<file path="src/rtl/fetch_decode_queue_if.sv">
// Fetch/decode boundary signals: fetch-side valid/ready entry plus decode-side
// stall, flush and the presented head entry.
interface fetch_decode_queue_if #(
    parameter int XLEN  = 32,
    parameter int ILEN  = 32,
    parameter int DEPTH = 4
);
    // Fetch handshake: an entry transfers on a rising edge where valid_i and
    // ready_o are both high and Flush_i is low; fetch holds its entry otherwise.
    logic [XLEN-1:0]        pc_i;
    logic [ILEN-1:0]        instr_i;
    logic                   valid_i;
    logic                   ready_o;
    logic                   Stall_i;
    logic                   Flush_i;
    logic [XLEN-1:0]        pc_o;
    logic [ILEN-1:0]        instr_o;
    logic                   valid_o;
    logic [$clog2(DEPTH):0] count_o;

    modport master (
        output pc_i, instr_i, valid_i, Stall_i, Flush_i,
        input  ready_o, pc_o, instr_o, valid_o, count_o
    );

    modport slave (
        input  pc_i, instr_i, valid_i, Stall_i, Flush_i,
        output ready_o, pc_o, instr_o, valid_o, count_o
    );
endinterface

</file>
<file path="src/rtl/fetch_decode_queue.sv">
// IF/ID boundary FIFO of {pc, instr} entries. Flush beats stall, and the head
// is presented combinationally from registered storage.
module fetch_decode_queue #(
    parameter int              XLEN         = 32,
    parameter int              ILEN         = 32,
    parameter int              DEPTH        = 4,
    parameter logic [ILEN-1:0] BUBBLE_INSTR = '0
) (
    input  logic                  clk_i,
    input  logic                  rst_i,
    fetch_decode_queue_if.slave   bus
);
    localparam int AW = $clog2(DEPTH);
    localparam int CW = AW + 1;

    logic [XLEN-1:0] r_mem_pc    [DEPTH];
    logic [ILEN-1:0] r_mem_instr [DEPTH];
    logic [AW-1:0]   r_wptr;
    logic [AW-1:0]   r_rptr;
    logic [CW-1:0]   r_count;

    logic w_ready;
    logic w_valid;
    logic w_push;
    logic w_pop;

    // Full/empty come only from the registered count, so ready/valid never
    // depend combinationally on any input.
    assign w_ready = (r_count != CW'(DEPTH));
    assign w_valid = (r_count != '0);
    assign w_push  = bus.valid_i & w_ready & ~bus.Flush_i;
    assign w_pop   = w_valid & ~bus.Stall_i & ~bus.Flush_i;

    // Entry storage is never cleared; the count gates stale data off the outputs.
    always_ff @(posedge clk_i) begin
        if (w_push && !rst_i) begin
            r_mem_pc[r_wptr]    <= bus.pc_i;
            r_mem_instr[r_wptr] <= bus.instr_i;
        end
    end

    always_ff @(posedge clk_i) begin
        if (rst_i || bus.Flush_i) begin
            r_wptr  <= '0;
            r_rptr  <= '0;
            r_count <= '0;
        end else begin
            if (w_push) begin
                r_wptr <= r_wptr + AW'(1);
            end
            if (w_pop) begin
                r_rptr <= r_rptr + AW'(1);
            end
            if (w_push && !w_pop) begin
                r_count <= r_count + CW'(1);
            end else if (w_pop && !w_push) begin
                r_count <= r_count - CW'(1);
            end
        end
    end

    assign bus.ready_o = w_ready;
    assign bus.valid_o = w_valid;
    assign bus.count_o = r_count;
    assign bus.pc_o    = w_valid ? r_mem_pc[r_rptr]    : '0;
    assign bus.instr_o = w_valid ? r_mem_instr[r_rptr] : BUBBLE_INSTR;
endmodule

</file>
<file path="src/flat_wrapper.sv">
// flat-port wrapper written by rule: the top's interface ports become plain ports
module fetch_decode_queue_flat 
#(
    parameter int              XLEN         = 32,
    parameter int              ILEN         = 32,
    parameter int              DEPTH        = 4,
    parameter logic [ILEN-1:0] BUBBLE_INSTR = '0
)
  (clk_i, rst_i, bus_pc_i, bus_instr_i, bus_valid_i, bus_Stall_i, bus_Flush_i, bus_ready_o, bus_pc_o, bus_instr_o, bus_valid_o, bus_count_o);
  fetch_decode_queue_if #(.XLEN(XLEN), .ILEN(ILEN), .DEPTH(DEPTH)) bus_i ();
  input  logic clk_i;
  input  logic rst_i;
  input wire logic [$bits(bus_i.pc_i)-1:0] bus_pc_i;
  input wire logic [$bits(bus_i.instr_i)-1:0] bus_instr_i;
  input wire logic [$bits(bus_i.valid_i)-1:0] bus_valid_i;
  input wire logic [$bits(bus_i.Stall_i)-1:0] bus_Stall_i;
  input wire logic [$bits(bus_i.Flush_i)-1:0] bus_Flush_i;
  output wire logic [$bits(bus_i.ready_o)-1:0] bus_ready_o;
  output wire logic [$bits(bus_i.pc_o)-1:0] bus_pc_o;
  output wire logic [$bits(bus_i.instr_o)-1:0] bus_instr_o;
  output wire logic [$bits(bus_i.valid_o)-1:0] bus_valid_o;
  output wire logic [$bits(bus_i.count_o)-1:0] bus_count_o;
  assign bus_i.pc_i = bus_pc_i;
  assign bus_i.instr_i = bus_instr_i;
  assign bus_i.valid_i = bus_valid_i;
  assign bus_i.Stall_i = bus_Stall_i;
  assign bus_i.Flush_i = bus_Flush_i;
  assign bus_ready_o = bus_i.ready_o;
  assign bus_pc_o = bus_i.pc_o;
  assign bus_instr_o = bus_i.instr_o;
  assign bus_valid_o = bus_i.valid_o;
  assign bus_count_o = bus_i.count_o;
  fetch_decode_queue #(.XLEN(XLEN), .ILEN(ILEN), .DEPTH(DEPTH), .BUBBLE_INSTR(BUBBLE_INSTR)) u_core (.clk_i(clk_i), .rst_i(rst_i), .bus(bus_i));
endmodule
</file>
<file path="config.mk">
export PLATFORM = asap7
export DESIGN_NAME = fetch_decode_queue_flat
export DESIGN_NICKNAME = d
export VERILOG_FILES = /design/src/rtl/fetch_decode_queue_if.sv /design/src/rtl/fetch_decode_queue.sv /design/src/flat_wrapper.sv
export SDC_FILE = /design/constraint.sdc
export NUM_CORES = 1
export LEC_CHECK = 0
export ABC_AREA = 1
export BUFFER_PORTS_ARGS = -buffer_cell BUFx2_ASAP7_75t_R
export CAP_MARGIN = 0
export CORE_ASPECT_RATIO = 0.5
export CORE_MARGIN = 1.5
export CORE_UTILIZATION = 61
export CORNER = TC
export DETAILED_ROUTE_END_ITERATION = 10
export PLACE_DENSITY_LB_ADDON = 0.08
export SETUP_SLACK_MARGIN = 50.0
export SLEW_MARGIN = 40
export SYNTH_ARGS = -nofsm -noshare
export SYNTH_HDL_FRONTEND = slang
export SYNTH_SLANG_ARGS = --single-unit
</file>
<file path="constraint.sdc">
# times in ps, capacitances in fF
create_clock -name clk_i -period 540 [get_ports clk_i]
set_input_delay 108 -clock clk_i [delete_from_list [all_inputs] [get_ports clk_i]]
set_output_delay 108 -clock clk_i [all_outputs]
set_load 1 [all_outputs]
</file>
<file path="asap7_excerpts/config.mk">
# From asap7/config.mk (excerpt)
# A value set with ?= is a default, which the design's own settings replace.
export DONT_USE_CELLS          = *x1p*_ASAP7* *xp*_ASAP7*
export DONT_USE_CELLS          += SDF* ICG*
export MIN_ROUTING_LAYER       ?= M2
export MIN_CLK_ROUTING_LAYER   ?= M4
export MAX_ROUTING_LAYER       ?= M7
</file>
<file path="asap7_excerpts/tech.lef">
# From asap7/lef/asap7_tech_1x_201209.lef (excerpt)
LAYER M2
  TYPE ROUTING ;
  DIRECTION HORIZONTAL ;
  WIDTH 0.018 ;
  PITCH 0.045 0.036 ;
END M2
LAYER M3
  TYPE ROUTING ;
  DIRECTION VERTICAL ;
  PITCH 0.036 ;
  WIDTH 0.018 ;
END M3
LAYER M4
  TYPE ROUTING ;
  DIRECTION HORIZONTAL ;
  PITCH 0.048 ;
  WIDTH 0.024 ;
END M4
LAYER M5
  TYPE ROUTING ;
  DIRECTION VERTICAL ;
  PITCH 0.048 ;
  WIDTH 0.024 ;
END M5
LAYER M6
  TYPE ROUTING ;
  DIRECTION HORIZONTAL ;
  PITCH 0.064 ;
  WIDTH 0.032 ;
END M6
LAYER M7
  TYPE ROUTING ;
  DIRECTION VERTICAL ;
  PITCH 0.064 ;
  WIDTH 0.032 ;
  TYPE ROUTING ;
  DIRECTION VERTICAL ;
END M7
# From asap7/lef/asap7sc7p5t_28_R_1x_220121a.lef (excerpt)
SITE asap7sc7p5t
  CLASS CORE ;
  SIZE 0.054 BY 0.270 ;
END asap7sc7p5t
</file>
<file path="asap7_excerpts/setRC.tcl">
# From asap7/setRC.tcl (excerpt)
# Resistance in kohm and capacitance in fF, per um of wire. Final timing uses extracted values instead.
set_layer_rc -layer M2 -resistance 4.62311E-02 -capacitance 1.84542E-01
set_layer_rc -layer M3 -resistance 3.63251E-02 -capacitance 1.53955E-01
set_layer_rc -layer M4 -resistance 2.03083E-02 -capacitance 1.89434E-01
set_layer_rc -layer M5 -resistance 1.93005E-02 -capacitance 1.71593E-01
set_layer_rc -layer M6 -resistance 1.18619E-02 -capacitance 1.76146E-01
set_layer_rc -layer M7 -resistance 1.25311E-02 -capacitance 1.47030E-01
set_wire_rc -signal -resistance 3.23151E-02 -capacitance 1.73323E-01
set_wire_rc -clock -resistance 5.13971E-02 -capacitance 1.44549E-01
</file>
<file path="asap7_excerpts/cells.lib">
/* Parts of the Liberty data used for synthesis and timing (excerpt, values as in the source). It
   holds, for a selection of cell families, the type with the most instances after synthesis of run
   1. Some cells of the worst setup path after synthesis of run 1 are included. Delay tables are
   given for some arcs of that path, cut to the rows and columns near its slews and loads. Where
   several tables fit an arc's edges, the slowest sets its delay; tables that set no delay on this
   path are left out. All files have the units and conditions of the first. Everything else is left
   out. */
/* asap7/lib/NLDM/asap7sc7p5t_AO_RVT_TT_nldm_211120.lib.gz */
library (asap7sc7p5t_AO_RVT_TT_nldm_211120) {
  delay_model : table_lookup;
  capacitive_load_unit (1,ff);
  leakage_power_unit : "1pW";
  time_unit : "1ps";
  voltage_unit : "1V";
  input_threshold_pct_fall : 50;
  input_threshold_pct_rise : 50;
  nom_temperature : 25;
  nom_voltage : 0.7;
  output_threshold_pct_fall : 50;
  output_threshold_pct_rise : 50;
  slew_lower_threshold_pct_fall : 10;
  slew_lower_threshold_pct_rise : 10;
  slew_upper_threshold_pct_fall : 90;
  slew_upper_threshold_pct_rise : 90;
  operating_conditions (PVT_0P7V_25C) {
    process : 1;
    temperature : 25;
    voltage : 0.7;
  }
  lu_table_template (delay_template_7x7_x1) {
    variable_1 : input_net_transition;
    variable_2 : total_output_net_capacitance;
  }
  cell (AO21x1_ASAP7_75t_R) {
    area : 0.08748;
    leakage_power () {
      value : 121.333;
    }
    pin (Y) {
      direction : output;
      function : "(A1 * A2) + (B)";
    }
    pin (A1) {
      direction : input;
      capacitance : 0.556025;
      rise_capacitance : 0.556025;
      fall_capacitance : 0.547479;
    }
    pin (A2) {
      direction : input;
      capacitance : 0.57002;
      rise_capacitance : 0.57002;
      fall_capacitance : 0.56961;
    }
    pin (B) {
      direction : input;
      capacitance : 0.570737;
      rise_capacitance : 0.56451;
      fall_capacitance : 0.570737;
    }
  }
  cell (AOI21x1_ASAP7_75t_R) {
    area : 0.11664;
    pin (Y) {
      direction : output;
      function : "(!A1 * !B) + (!A2 * !B)";
      timing () {
        related_pin : "B";
        timing_sense : negative_unate;
        timing_type : combinational;
        when : "(A1 * !A2)";
        cell_rise (delay_template_7x7_x1) {
          index_1 ("40, 80");
          index_2 ("0.36, 0.72, 1.44, 2.88");
          values ( \
            "16.8376, 19.17, 23.2923, 30.0869", \
            "21.7051, 24.8988, 30.3837, 39.5375" \
          );
        }
      }
    }
    pin (A1) {
      direction : input;
      capacitance : 1.11252;
      rise_capacitance : 1.09883;
      fall_capacitance : 1.11252;
    }
    pin (A2) {
      direction : input;
      capacitance : 0.963289;
      rise_capacitance : 0.963289;
      fall_capacitance : 0.962465;
    }
    pin (B) {
      direction : input;
      capacitance : 1.13437;
      rise_capacitance : 1.13437;
      fall_capacitance : 1.1324;
    }
  }
}
/* asap7/lib/NLDM/asap7sc7p5t_INVBUF_RVT_TT_nldm_220122.lib.gz */
library (asap7sc7p5t_INVBUF_RVT_TT_nldm_211120) {
  lu_table_template (delay_template_7x7_x1) {
    variable_1 : input_net_transition;
    variable_2 : total_output_net_capacitance;
  }
  cell (BUFx2_ASAP7_75t_R) {
    area : 0.0729;
    pin (Y) {
      direction : output;
      function : "A";
      timing () {
        related_pin : "A";
        timing_sense : positive_unate;
        timing_type : combinational;
        cell_fall (delay_template_7x7_x1) {
          index_1 ("10, 20, 40");
          index_2 ("5.76, 11.52");
          values ( \
            "28.4881, 38.1668", \
            "32.0155, 41.7962", \
            "38.7057, 48.4234" \
          );
        }
      }
    }
    pin (A) {
      direction : input;
      capacitance : 0.534279;
      rise_capacitance : 0.534279;
      fall_capacitance : 0.53423;
    }
  }
}
/* asap7/lib/NLDM/asap7sc7p5t_SEQ_RVT_TT_nldm_220123.lib */
library (asap7sc7p5t_SEQ_RVT_TT_nldm_220123) {
  lu_table_template (delay_template_7x7) {
    variable_1 : input_net_transition;
    variable_2 : total_output_net_capacitance;
  }
  cell (DFFHQNx1_ASAP7_75t_R) {
    area : 0.2916;
    leakage_power () {
      value : 229.737;
    }
    pin (QN) {
      direction : output;
      function : "IQN";
      timing () {
        related_pin : "CLK";
        timing_sense : non_unate;
        timing_type : rising_edge;
        cell_fall (delay_template_7x7) {
          index_1 ("5, 10");
          index_2 ("1.44, 2.88, 5.76");
          values ( \
            "50.6291, 58.9449, 71.3712", \
            "52.3665, 60.6831, 73.1098" \
          );
        }
      }
    }
    pin (CLK) {
      direction : input;
      capacitance : 0.474736;
      rise_capacitance : 0.474467;
      fall_capacitance : 0.474736;
    }
    pin (D) {
      direction : input;
      capacitance : 0.558822;
      rise_capacitance : 0.558822;
      fall_capacitance : 0.555706;
    }
    ff (IQN,IQNN) {
      clocked_on : "CLK";
      next_state : "!D";
    }
  }
}
/* asap7/lib/NLDM/asap7sc7p5t_SIMPLE_RVT_TT_nldm_211120.lib.gz */
library (asap7sc7p5t_SIMPLE_RVT_TT_nldm_211120) {
  lu_table_template (delay_template_7x7_x1) {
    variable_1 : input_net_transition;
    variable_2 : total_output_net_capacitance;
  }
  cell (NAND2x1_ASAP7_75t_R) {
    area : 0.08748;
    leakage_power () {
      value : 91.2355;
    }
    pin (Y) {
      direction : output;
      function : "(!A) + (!B)";
    }
    pin (A) {
      direction : input;
      capacitance : 0.990183;
      rise_capacitance : 0.990183;
      fall_capacitance : 0.953971;
    }
    pin (B) {
      direction : input;
      capacitance : 0.990331;
      rise_capacitance : 0.988843;
      fall_capacitance : 0.990331;
    }
  }
  cell (NAND2x2_ASAP7_75t_R) {
    area : 0.1458;
    pin (Y) {
      direction : output;
      function : "(!A) + (!B)";
      timing () {
        related_pin : "A";
        timing_sense : negative_unate;
        timing_type : combinational;
        cell_rise (delay_template_7x7_x1) {
          index_1 ("20, 40, 80");
          index_2 ("2.88, 5.76, 11.52");
          values ( \
            "18.69, 24.5359, 36.0475", \
            "25.2834, 32.0861, 43.7188", \
            "34.6813, 43.8463, 58.3173" \
          );
        }
      }
    }
    pin (A) {
      direction : input;
      capacitance : 1.92205;
      rise_capacitance : 1.92205;
      fall_capacitance : 1.84754;
    }
    pin (B) {
      direction : input;
      capacitance : 2.03952;
      rise_capacitance : 2.03814;
      fall_capacitance : 2.03952;
    }
  }
  cell (NOR2x1_ASAP7_75t_R) {
    area : 0.08748;
    pin (Y) {
      direction : output;
      function : "(!A * !B)";
      timing () {
        related_pin : "B";
        timing_sense : negative_unate;
        timing_type : combinational;
        cell_fall (delay_template_7x7_x1) {
          index_1 ("10, 20, 40");
          index_2 ("0.72, 1.44");
          values ( \
            "9.06089, 11.5417", \
            "11.6821, 14.8341", \
            "15.2783, 19.5744" \
          );
        }
      }
    }
    pin (A) {
      direction : input;
      capacitance : 1.00136;
      rise_capacitance : 0.963743;
      fall_capacitance : 1.00136;
    }
    pin (B) {
      direction : input;
      capacitance : 1.01718;
      rise_capacitance : 1.01718;
      fall_capacitance : 1.01471;
    }
  }
  cell (OR3x1_ASAP7_75t_R) {
    area : 0.08748;
    leakage_power () {
      value : 98.7865;
    }
    pin (Y) {
      direction : output;
      function : "(A) + (B) + (C)";
    }
    pin (A) {
      direction : input;
      capacitance : 0.591509;
      rise_capacitance : 0.591509;
      fall_capacitance : 0.589412;
    }
    pin (B) {
      direction : input;
      capacitance : 0.553062;
      rise_capacitance : 0.541743;
      fall_capacitance : 0.553062;
    }
    pin (C) {
      direction : input;
      capacitance : 0.553348;
      rise_capacitance : 0.540973;
      fall_capacitance : 0.553348;
    }
  }
}
</file>
* Yosys cells after proc, flatten, opt, wreduce, memory -nomap -nowiden
Memories as Yosys holds them, arrays and structs flattened. A register that Yosys moved wholly into a read port is not among the register bits.
Index checks and enable logic that the tools add are counted.
** Word-level totals
- Output and inout bits :: 69
- Register bits after elaboration :: 7
- Memories :: 2
- Word-level logic and storage cells :: 35
- Bits in writable memories :: 256
** Memories
- u_core.r_mem_instr :: words 4, bits a word 32, read ports 1, clocked after memory_dff 1, wr ports 1, line fetch_decode_queue.sv:17 : logic [ILEN-1:0] r_mem_instr [DEPTH];
- u_core.r_mem_pc :: words 4, bits a word 32, read ports 1, clocked after memory_dff 1, wr ports 1, line fetch_decode_queue.sv:16 : logic [XLEN-1:0] r_mem_pc [DEPTH];
** Cells by class
- Multiplexer cells :: 10
- $add $sub $neg :: 4
- Equal/unequal tests :: 1
- Reductions and logical operators :: 9
- Bitwise logic cells :: 6
** Operator list (count)
- two-way mux 32 bit :: 2
- two-way mux 2 bit :: 4
- two-way mux 3 bit :: 2
- adder 2 x 1 -> 2 bit, second input constant :: 2
- bitwise AND 1 bit :: 4
- adder 3 x 1 -> 3 bit, second input constant :: 1
- logical AND 1 bit :: 3
- zero test 1 bit :: 3
- != test 3 bit, second input constant :: 1
- nonzero test 3 bit :: 1
- subtractor 3 x 1 -> 3 bit, second input constant :: 1
- two-way mux 1 bit :: 2
- NOT 1 bit :: 2
- nonzero test 2 bit :: 1
- logical OR 1 bit :: 1

* Longest topological paths before layout
Gate-level depths: netlist of run 1.
- Depth after elaboration :: 7
- Mapped depth :: 9
- Mapped depth without buffers :: 7

* Worst setup path before layout of run 1
OpenSTA, ideal clock, no wires.
- Path type :: flip-flop to output port
- Start :: reg u_core.r_count[0] (netlist: u_core.bus.count_o[0])
- End :: out bus_instr_o[10]
- Setup slack :: 220.7 ps
- Arrival time :: 211.3 ps
- Cell stages (with the launch flop) :: 6
- Path through :: DFFHQNx1 NAND2x2 NOR2x1 BUFx2 BUFx2 AOI21x1
** On the way
- Cells in the longest elaborated chain, start to end :: 2
** Ends and longest elaborated chain
- from (decl) :: line fetch_decode_queue.sv:20 : logic [CW-1:0] r_count;
- from (signal assigned) :: line fetch_decode_queue.sv:55 : r_count <= r_count + CW'(1);
- from (signal assigned) :: line fetch_decode_queue.sv:57 : r_count <= r_count - CW'(1);
- nonzero test 3 bit :: line fetch_decode_queue.sv:30 : assign w_valid = (r_count != '0);
- two-way mux 32 bit :: line fetch_decode_queue.sv:66 : assign bus.instr_o = w_valid ? r_mem_instr[r_rptr] : BUBBLE_INSTR;
- to (decl) :: line flat_wrapper.sv:20 : output wire logic [$bits(bus_i.instr_o)-1:0] bus_instr_o;
Every way passes these cells.

* Use of the excerpt's cells after synthesis of run 1
** Instances and area
- AO21x1 :: count 449, area 39.279 um^2
- DFFHQNx1 :: count 265, area 77.274 um^2
- NAND2x1 :: count 245, area 21.433 um^2
- OR3x1 :: count 192, area 16.796 um^2
- BUFx2 :: count 100, area 7.290 um^2
- AOI21x1 :: count 70, area 8.165 um^2
- NAND2x2 :: count 23, area 3.353 um^2
- NOR2x1 :: count 9, area 0.787 um^2
- other types (15) :: count 206, area 18.269 um^2
- all cells :: count 1559, area 192.646 um^2

* Worst setup path after synthesis of run 1, arc by arc
OpenSTA, ideal clock, no wires.
** Start of the path
- Path type :: flip-flop to output port
- Clock arrival at the launching flip-flop :: 0.0 ps
** Arcs
- DFFHQNx1 :: timing arc CLK -> QN, transitions rise -> fall, slew at the input 0.0 ps, load capacitance 3.43 fF, arc delay 59.6 ps
- NAND2x2 :: timing arc A -> Y, transitions fall -> rise, slew at the input 38.5 ps, load capacitance 6.25 fF, arc delay 32.5 ps
- NOR2x1 :: timing arc B -> Y, transitions rise -> fall, slew at the input 39.1 ps, load capacitance 1.07 fF, arc delay 17.2 ps
- BUFx2 :: timing arc A -> Y, transitions fall -> fall, slew at the input 17.4 ps, load capacitance 8.33 fF, arc delay 35.5 ps
- BUFx2 :: timing arc A -> Y, transitions fall -> fall, slew at the input 32.1 ps, load capacitance 11.32 fF, arc delay 45.5 ps
- AOI21x1 :: timing arc B -> Y, transitions fall -> rise, slew at the input 42.0 ps, load capacitance 1.00 fF, arc delay 21.1 ps
** At the end point
- Arrival time :: 211.3 ps
- Required time :: 432.0 ps
- Setup slack :: 220.7 ps

==> qor.csv, run 1 <==
metric;value;unit
synth_ff_type;DFFHQNx1;
clock_sinks;265;
cts_max_level;1;
grt_pass1_vias;13176;
drt-initial-drc-count;330;
multi_input_area;98.9;µm²
cpPeakStageDelay;77;ps
clk_pin_slew;20;ps
drt-total-wl;4170;µm
power.density;6660;nW/µm²
synth_cells;1559;
grt_overflow;0;
drc;0;
syn_area;193;µm²
cts_inserted_buffers;14;
finalWeightedCongestion;0.536;
dieArea;438;µm²
routed_via_density;8.04;
fmax;2130;MHz
dpl_cell_area;197;µm²
ys_seq_area_share;40.1;%
area_growth;7.36;%
clockRootBuffer;BUFx8;
reg2reg_slack;156;ps
drv_slew;0;
grt_usage;11.2;%
grt_pass1_wl;6560;µm
crit_fanout;61;
pre_cts_ws;134;ps
clockBufferDepth;3;
dr.pass1.iters;4;
ys_ff_latch;265;
tns;0;ps
die_h;15.6;µm
drive_above_1_share;14.9;%
hold_buffers;0;
stdcell_count;1733;
die_width;28.1;µm
synth_warnings;1;
grt_max_degree;130;
holdPathEnd;u_core.r_mem_instr[0][5];
synth.area.top_cells;DFFHQNx1, AO21x1, NAND2x1;
tightest_slew;162;ps
ant_nets;0;
rows;46;
yosysMostFrequentCell;AO21x1;
critPathTopFamily;buffers and inverters;
total_power;1.38;mW
period_minus_slack;470;ps
coreArea;312;µm²
finalSetupViolCount;0;
hpwl;2400;µm
crit_path_frequent_cell;AO21x1;
criticalPathCategory;register to output pin;
avgSynthCellArea;0.124;µm²
ir_worst_vdd;0.00276;V
synth_top_area_share;40.1;%
crit_path_top_delay_cell;DFFHQNx3;
start_util;61.8;%
fillers;1659;
rsz0062_at_grt;no;
maxCapViolations;0;
hold_viol;0;
yosys.cell_types.count;23;
num-nets-final;1678;
required;432;ps
worst-path-buf-inv;3;
p_leak;197;nW
port_buffers;137;
reg2reg_depth;9;
synth_common_cells;AO21x1, DFFHQNx1, NAND2x1;
period_share;87.0;%
dpl.cell_count;1693;
fin_util;66.3;%
end_kind;output pin;
cp-start-kind;register;
async_reset_ff_share;0;%
path_cells;BUFx6f, BUFx24, AO21x1, AO21x1, AOI21x1, BUFx2;
fin_ws;70.3;ps
area.sequential;77.3;µm²
route.detailed.wl_per_inst;2.40;µm
status;finished clean;
hold_path.startpoint;bus_instr_i[5];
arrival;362;ps
boundaryPins;138;
worstHoldPathCells;3;
holdCritPathClass;input pin to register;
num_vias;13938;
cts_tree;built;
clock_latency;84;ps
skew;7.81;ps
r2r-end;u_core.r_mem_pc[3][5];
relSlewSlack;49.4;%
fin_hold_ws;45.5;ps
syn_nets;1628;
synth_top_area_cell;DFFHQNx1;
reg2reg_from;u_core.bus.count_o[0];
n_antenna_cell;0;
design_area;207;µm²
postCtsSetupRepairBufs;0;
## cell families after synthesis
| family | share of synthesized area (%) |
|---|---|
| AOI/OAI and AO/OA | 28.7 |
| xor gates and xnor gates | 0.167 |
| buffers and inverters | 8.54 |
| DFF | 40.1 |
| and+or+nand+nor | 22.4 |
## routing by layer
metal / vias to the layer above / wire (µm) / track usage, %
M7: - / 0 / 0
M6: 0 / 2 / 0
M5: 2 / 118 / 1.79
M4: 146 / 408 / 2.13
M3: 893 / 2120 / 23.8
M2: 7559 / 1520 / 26.2
M1: 5338 / - / -
## registers in the layout (all words and copies together) (netlist names), named ones only
name                count
u_core.r_rptr           2
u_core.r_mem_pc       128
u_core.r_wptr           2
u_core.r_mem_instr    128
u_core.bus.count_o      3
## worst max path at each step
stage	from	cells past startpoint	slack, ps	to
6_report	register	6	70	bus_instr_o[19]
5_1_grt	register	6	56	bus_instr_o[4]
4_1_cts	register	6	70	bus_instr_o[6]
3_5_place_dp	bus_valid_i	9	134	u_core.r_mem_instr[1][27]
3_3_place_gp	bus_valid_i	9	137	u_core.r_mem_pc[3][0]
2_1_floorplan	u_core.bus.count_o[0]	5	221	bus_instr_o[10]
## report_power, final
group / internal, mW / total, mW / switching, mW
registers: 0.700 / 0.745 / 0.0451
clock network: 0.193 / 0.391 / 0.198
logic: 0.124 / 0.241 / 0.117
## layout make-up
class | instances | area share (%)
multi-input combinational | 1065 | 47.8
inverter | 84 | 1.88
tap | 116 | 1.64
timing repair buffer | 179 | 8.76
clock buffer | 21 | 2.41
clock inverter | 3 | 0.106
sequential | 265 | 37.4
## tightest hold or removal path, delay by kind of cell
family / cells / cell delay (ps)
AOI/OAI and AO/OA: 1 / 8
buffers and inverters: 1 / 16
and+or+nand+nor: 1 / 12
## placed cells by master (no fill, tap or decap), drive strengths merged
master,count
AO21,449
NAND2,268
DFFHQN,265
BUF,200
OR3,192
INV,87
AOI21,70
OAI21,67
NOR2,11
AND3,3
XOR2,2
NOR3,1
OA21,1
NAND3,1
## timing repair
action	CTS	global route
endpoints found under the hold margin	0	0
setup endpoints to repair	0	6
resized for setup	0	1
Power figures use the tool's default switching activity.
==> inputs of run 2 (changes only) <==
==> constraint.sdc (replaced) <==
# times in ps, capacitances in fF
create_clock -name clk_i -period 540 [get_ports clk_i]
set_input_delay 54 -clock clk_i [delete_from_list [all_inputs] [get_ports clk_i]]
set_output_delay 54 -clock clk_i [all_outputs]
set_load 1 [all_outputs]
==> run 2 against run 1 <==
Compared with the run above:
- combinational power rose by 2%
- core utilization grew 1.6 points
- routed wire length down 2.1%
- critical path depth down 1
- first-iteration DRC count is 8.5% higher
- final cell count increased by 3.5%
- total power up 3.6%
- global-route usage is 0.25 points lower
- via count about the same
- die area unchanged
- setup slack better by 26 ps
- maximum frequency is 5.9% higher
==> qor.csv, run 2 (same netlist as run 1, synthesis figures left out) <==
metric;value;unit;change
num-nets-final;1738;;+3.6%
holdCritPathClass;input pin to register;;
total_power;1.43;mW;+3.6%
hold_buffers;64;;+64
cts_max_level;1;;unchanged
crit_fanout;25;;-59%
grt_pass1_vias;13461;;+2.2%
p_leak;202;nW;+2.4%
clockRootBuffer;BUFx8;;
dr.pass1.iters;4;;unchanged
hpwl;2410;µm;+0.36%
num_vias;13932;;-0.043%
finalSetupViolCount;0;;unchanged
grt_pass1_wl;6480;µm;-1.2%
dieArea;438;µm²;unchanged
mostFrequentLayoutCells;AO21x1, DFFHQNx1, NAND2x1;;
criticalPathCategory;register to output pin;;
rsz0062_at_grt;no;;
die_h;15.6;µm;unchanged
power.density;6740;nW/µm²;+1.2%
clock_sinks;265;;unchanged
dpl.cell_count;1691;;-0.12%
finalWeightedCongestion;0.531;;-1.0%
grt_usage;10.9;%;-0.25 points
period_share;82.2;%;-4.8 points
end_kind;output pin;;
period_minus_slack;444;ps;-26.1 ps
port_buffers;137;;unchanged
status;finished clean;;
cts_inserted_buffers;14;;unchanged
tightest_slew;187;ps;+25.1 ps
stdcell_count;1793;;+3.5%
ir_worst_vdd;0.00253;V;-8.4%
reg2reg_slack;186;ps;+29 ps
ctsResizeCount;0;;unchanged
fillers;1628;;-1.9%
clk_pin_slew;21;ps;about the same
required;486;ps;+54 ps
area_growth;9.92;%;
fmax;2250;MHz;+5.9%
area.sequential;77.3;µm²;unchanged
mostFrequentLayoutCell;AO21x1;;
arrival;390;ps;+28 ps
design_area;212;µm²;+2.4%
grt_max_degree;130;;unchanged
routed_via_density;7.77;;-3.4%
reg2reg_from;u_core.bus.count_o[0];;
r2r-end;u_core.r_mem_pc[2][22];;
drt-initial-drc-count;358;;+8.5%
die_width;28.1;µm;unchanged
hold_viol;0;;unchanged
drc;0;;unchanged
skew;6.54;ps;-1.27 ps
coreArea;312;µm²;unchanged
start_util;61.8;%;unchanged
boundaryPins;138;;unchanged
multi_input_area;98.9;µm²;unchanged
cp-start-kind;register;;
reg2reg_depth;9;;unchanged
endpoint;bus_pc_o[7];;
rows;46;;unchanged
tns;0;ps;unchanged
relSlewSlack;41.5;%;-7.8 points
cts_tree;built;;
startpoint;u_core.bus.count_o[0];;
drt-total-wl;4080;µm;-2.1%
maxCapViolations;0;;unchanged
grt_overflow;0;;unchanged
postCtsSetupRepairBufs;0;;unchanged
n_antenna_cell;0;;unchanged
ant_nets;0;;unchanged
clockBufferDepth;3;;unchanged
clock_latency;84;ps;about the same
dpl_cell_area;196;µm²;-0.17%
drv_slew;0;;unchanged
drive_above_1_share;17.9;%;+3.0 points
route.detailed.wl_per_inst;2.27;µm;-5.4%
## run 2: critical path, stage by stage, from the launching register on
cell and delay (ps):
DFFHQNx1 67, NAND2x2 34, NOR2x1 73, BUFx6f 54
AOI21x1 31, BUFx2 26
## run 2: metal layers
metal	routed length [µm]	share of wire (%)	GRT usage, %	vias up
M1	-	-	-	5458
M2	1470	36	24.5	7546
M3	2120	52	24.1	779
M4	360	8.8	1.93	149
M5	133	3.3	2.02	0
M6	0	0	0	0
M7	0	0	0	-
## run 2: per-stage QoR
stage               hold WS [ps]  setup slack (ps)  util [%]
floorplan                   50.2               272         -
global placement            51.3               192      62.9
detailed placement          51.7               189      62.9
CTS                         8.15               103      66.4
global route                4.90              89.9      67.9
finish                      8.16              96.4      67.9
## run 2: cell type report
class | count | area share (%)
clock buffers | 23 | 2.84
clock inverters | 1 | 0.0344
inverters | 84 | 1.84
multi-input cells | 1065 | 46.7
flip-flops and latches | 265 | 36.5
well taps | 116 | 1.60
repair buffers | 239 | 10.5
## run 2: where the power goes
group / switching, mW / total (mW) / leakage (nW) / internal, mW
clock network: 0.200 / 0.435 / 9.39 / 0.235
logic: 0.118 / 0.247 / 134 / 0.129
registers: 0.0449 / 0.745 / 58.7 / 0.700
total: 0.363 / 1.43 / 202 / 1.06
## run 2: worst min path at each step
stage / start / endpoint / slack [ps] / depth (start not counted)
floorplan: u_core.r_mem_instr[0][0] / u_core.r_mem_instr[0][0] / 50 / 1
global placement: u_core.r_mem_instr[0][29] / u_core.r_mem_instr[0][29] / 51 / 1
detailed placement: u_core.r_mem_pc[0][24] / u_core.r_mem_pc[0][24] / 52 / 1
CTS: bus_pc_i[1] / u_core.r_mem_pc[0][1] / 8 / 4
global route: bus_pc_i[24] / u_core.r_mem_pc[0][24] / 5 / 4
finish: bus_instr_i[6] / u_core.r_mem_instr[0][6] / 8 / 4
==> inputs of run 3 (changes only) <==
--- a/config.mk
+++ b/config.mk
@@ -10,7 +10,7 @@
 export CAP_MARGIN = 0
 export CORE_ASPECT_RATIO = 0.5
 export CORE_MARGIN = 1.5
-export CORE_UTILIZATION = 61
+export CORE_UTILIZATION = 60
 export CORNER = TC
 export DETAILED_ROUTE_END_ITERATION = 10
 export PLACE_DENSITY_LB_ADDON = 0.08
==> constraint.sdc (replaced) <==
# times in ps, capacitances in fF
create_clock -name clk_i -period 460 [get_ports clk_i]
set_input_delay 46 -clock clk_i [delete_from_list [all_inputs] [get_ports clk_i]]
set_output_delay 46 -clock clk_i [all_outputs]
set_load 1 [all_outputs]
==> run 3 against run 2 <==
Compared with the run above:
- via count grew 1.3%
- critical path type unchanged
- worst hold slack got worse by 7.8 ps
- sequential share of layout area up 0.065 points
- register-to-register slack worse by 110 ps
- non-clock buffer count is 8 higher
- critical endpoint is now bus_pc_o[15]
- critical path depth up 1
- largest cell class unchanged
==> qor.csv, run 3 (same netlist as run 1, synthesis figures left out) <==
metric;value;unit;change
ant_nets;0;;unchanged
stdcell_count;1801;;+0.45%
criticalPathCategory;register to output pin;;
tightest_slew;197;ps;+9.95 ps
tns;0;ps;unchanged
dr.pass1.iters;4;;unchanged
cpPeakStageDelay;78;ps;+5 ps
die_h;15.7;µm;+0.67%
grt_overflow;0;;unchanged
fillers;1712;;+5.2%
status;finished clean;;
die_width;28.3;µm;+0.74%
maxCapViolations;0;;unchanged
area_growth;9.73;%;
period_minus_slack;410;ps;
critPathTopFamily;buffers and inverters;;
internal_power;1.23;mW;+16%
grt_pass1_wl;6570;µm;+1.3%
path_cells;BUFx10, BUFx16f, AO21x1, AO21x1, AOI21x1, BUFx2;;
hpwl;2440;µm;+1.3%
crit_path_frequent_cell;AO21x1;;
finalWeightedCongestion;0.531;;about the same
crit_path_top_delay_cell;DFFHQNx3;;
num-nets-final;1746;;+0.46%
mostFrequentLayoutCell;AO21x1;;
p_leak;200;nW;-1.1%
skew;7.85;ps;+1.31 ps
drt-initial-drc-count;324;;-9.5%
finalSetupViolCount;0;;unchanged
cp-start-kind;register;;
required;414;ps;-72 ps
arrival;364;ps;-26 ps
switching_share;25.8;%;+0.35 points
num_vias;14111;;+1.3%
p_seq_share;52.6;%;+0.4 points
hold_viol;0;;unchanged
start_util;61.2;%;-0.53 points
dpl.cell_count;1692;;+0.059%
p_sw;428;µW;+18%
cts_inserted_buffers;14;;unchanged
cts_max_level;1;;unchanged
drt-total-wl;4120;µm;+1.1%
period_share;89.0;%;
rows;46;;unchanged
routed_via_density;7.84;;+0.83%
end_kind;output pin;;
combPwrFrac;17.5;%;+0.2 points
grt_max_degree;130;;unchanged
clockBufferDepth;3;;unchanged
drv_slew;0;;unchanged
ir_worst_vdd;0.00297;V;+18%
coreArea;315;µm²;+0.86%
drc;0;;unchanged
grt_usage;11.0;%;+0.087 points
p_clk_share;29.9;%;-0.6 points
grt_pass1_vias;13483;;+0.16%
crit_fanout;42;;+68%
boundaryPins;138;;unchanged
port_buffers;137;;unchanged
clock_latency;85;ps;about the same
n_antenna_cell;0;;unchanged
cts_tree;built;;
postCtsSetupRepairBufs;0;;unchanged
fin_hold_ws;0.351;ps;-7.81 ps
clock_sinks;265;;unchanged
route.detailed.wl_per_inst;2.29;µm;+0.65%
clockRootBuffer;BUFx8;;
relSlewSlack;38.4;%;-3.1 points
holdCritPathClass;input pin to register;;
fmax;2440;MHz;
power.density;7860;nW/µm²;+17%
drive_above_1_share;18.3;%;+0.39 points
dieArea;444;µm²;+1.4%
worst-path-buf-inv;3;;+1
clk_pin_slew;21;ps;about the same
rsz0062_at_grt;no;;
mostFrequentLayoutCells;AO21x1, DFFHQNx1, NAND2x1;;
==> run 3: cell types whose count changed in the layout (fill, tap and decap cells not counted), moves of 2 or more <==
cell     previous run  this run
BUFx10              7         4
BUFx12f             2         4
BUFx2             202       214
BUFx24              6         4
BUFx3              14        11
BUFx6f              9        12
INVx3               4         6
==> run 3: per-stage QoR <==
step / instance area, µm² / utilization, % / total power, mW / worst slack, ps
2_1_floorplan: 193 / - / 1.13 / 192
3_3_place_gp: 197 / 62.5 / 1.17 / 98.6
3_5_place_dp: 197 / 62.5 / 1.18 / 89.9
4_1_cts: 207 / 65.8 / 1.66 / 54.8
5_1_grt: 211 / 67.2 / 1.70 / 50.5
6_report: 211 / 67.2 / 1.66 / 50.4
==> run 3: worst paths after layout <==
kind	start	end	slack (ps)	cells past startpoint
setup / recovery	register	bus_pc_o[15]	50	6
hold / removal	bus_pc_i[28]	u_core.r_mem_pc[0][28]	0.4	4
setup reg to reg	u_core.bus.count_o[0]	u_core.r_mem_instr[2][1]	71	8
hold reg to reg	u_core.r_mem_instr[0][3]	u_core.r_mem_instr[0][3]	51	1
==> run 3: power by group through the flow <==
stage                     Sequential [mW]  Combinational (mW)  Clock (mW)
after global routing                0.879               0.305       0.517
after detailed placement            0.900               0.276           0
after floorplan                     0.892               0.239           0
final                               0.874               0.291       0.497
after global placement              0.897               0.272           0
after CTS                           0.876               0.287       0.498
==> run 3: final cells by class <==
| type | instances | area [µm²] | area share [%] |
|---|---|---|---|
| Tap cell | 116 | 3.38 | 1.60 |
| Clock buffer | 22 | 5.69 | 2.69 |
| Sequential cell | 265 | 77.3 | 36.6 |
| Timing Repair Buffer | 247 | 22.0 | 10.4 |
| Multi-Input combinational cell | 1065 | 98.9 | 46.8 |
| Inverter | 84 | 3.91 | 1.85 |
| Clock inverter | 2 | 0.146 | 0.0690 |
==> run 3: timing repair <==
action / 4_1_cts / 5_1_grt
resized for setup: 1 / 3
cloned: 0 / 0
setup endpoints to repair: 26 / 35
hold buffers: 64 / 11
endpoints found under the hold margin: 73 / 11
==> run 3: layer usage <==
layer | routed length [µm] | up-vias | track usage, %
M7 | 0 | - | 0
M4 | 368 | 146 | 1.88
M1 | - | 5474 | -
M2 | 1480 | 7665 | 24.9
M5 | 143 | 0 | 2.02
M6 | 0 | 0 | 0
M3 | 2130 | 826 | 24.2
==> run 3: worst reg2reg max path, stage by stage (launching register included) <==
cell and delay, ps:
DFFHQNx1 69, NAND2x2 24, INVx4 14, AOI21x1 22, NAND2x2 42, INVx2 73
BUFx6f 66, AO21x1 52, NAND2x2 12
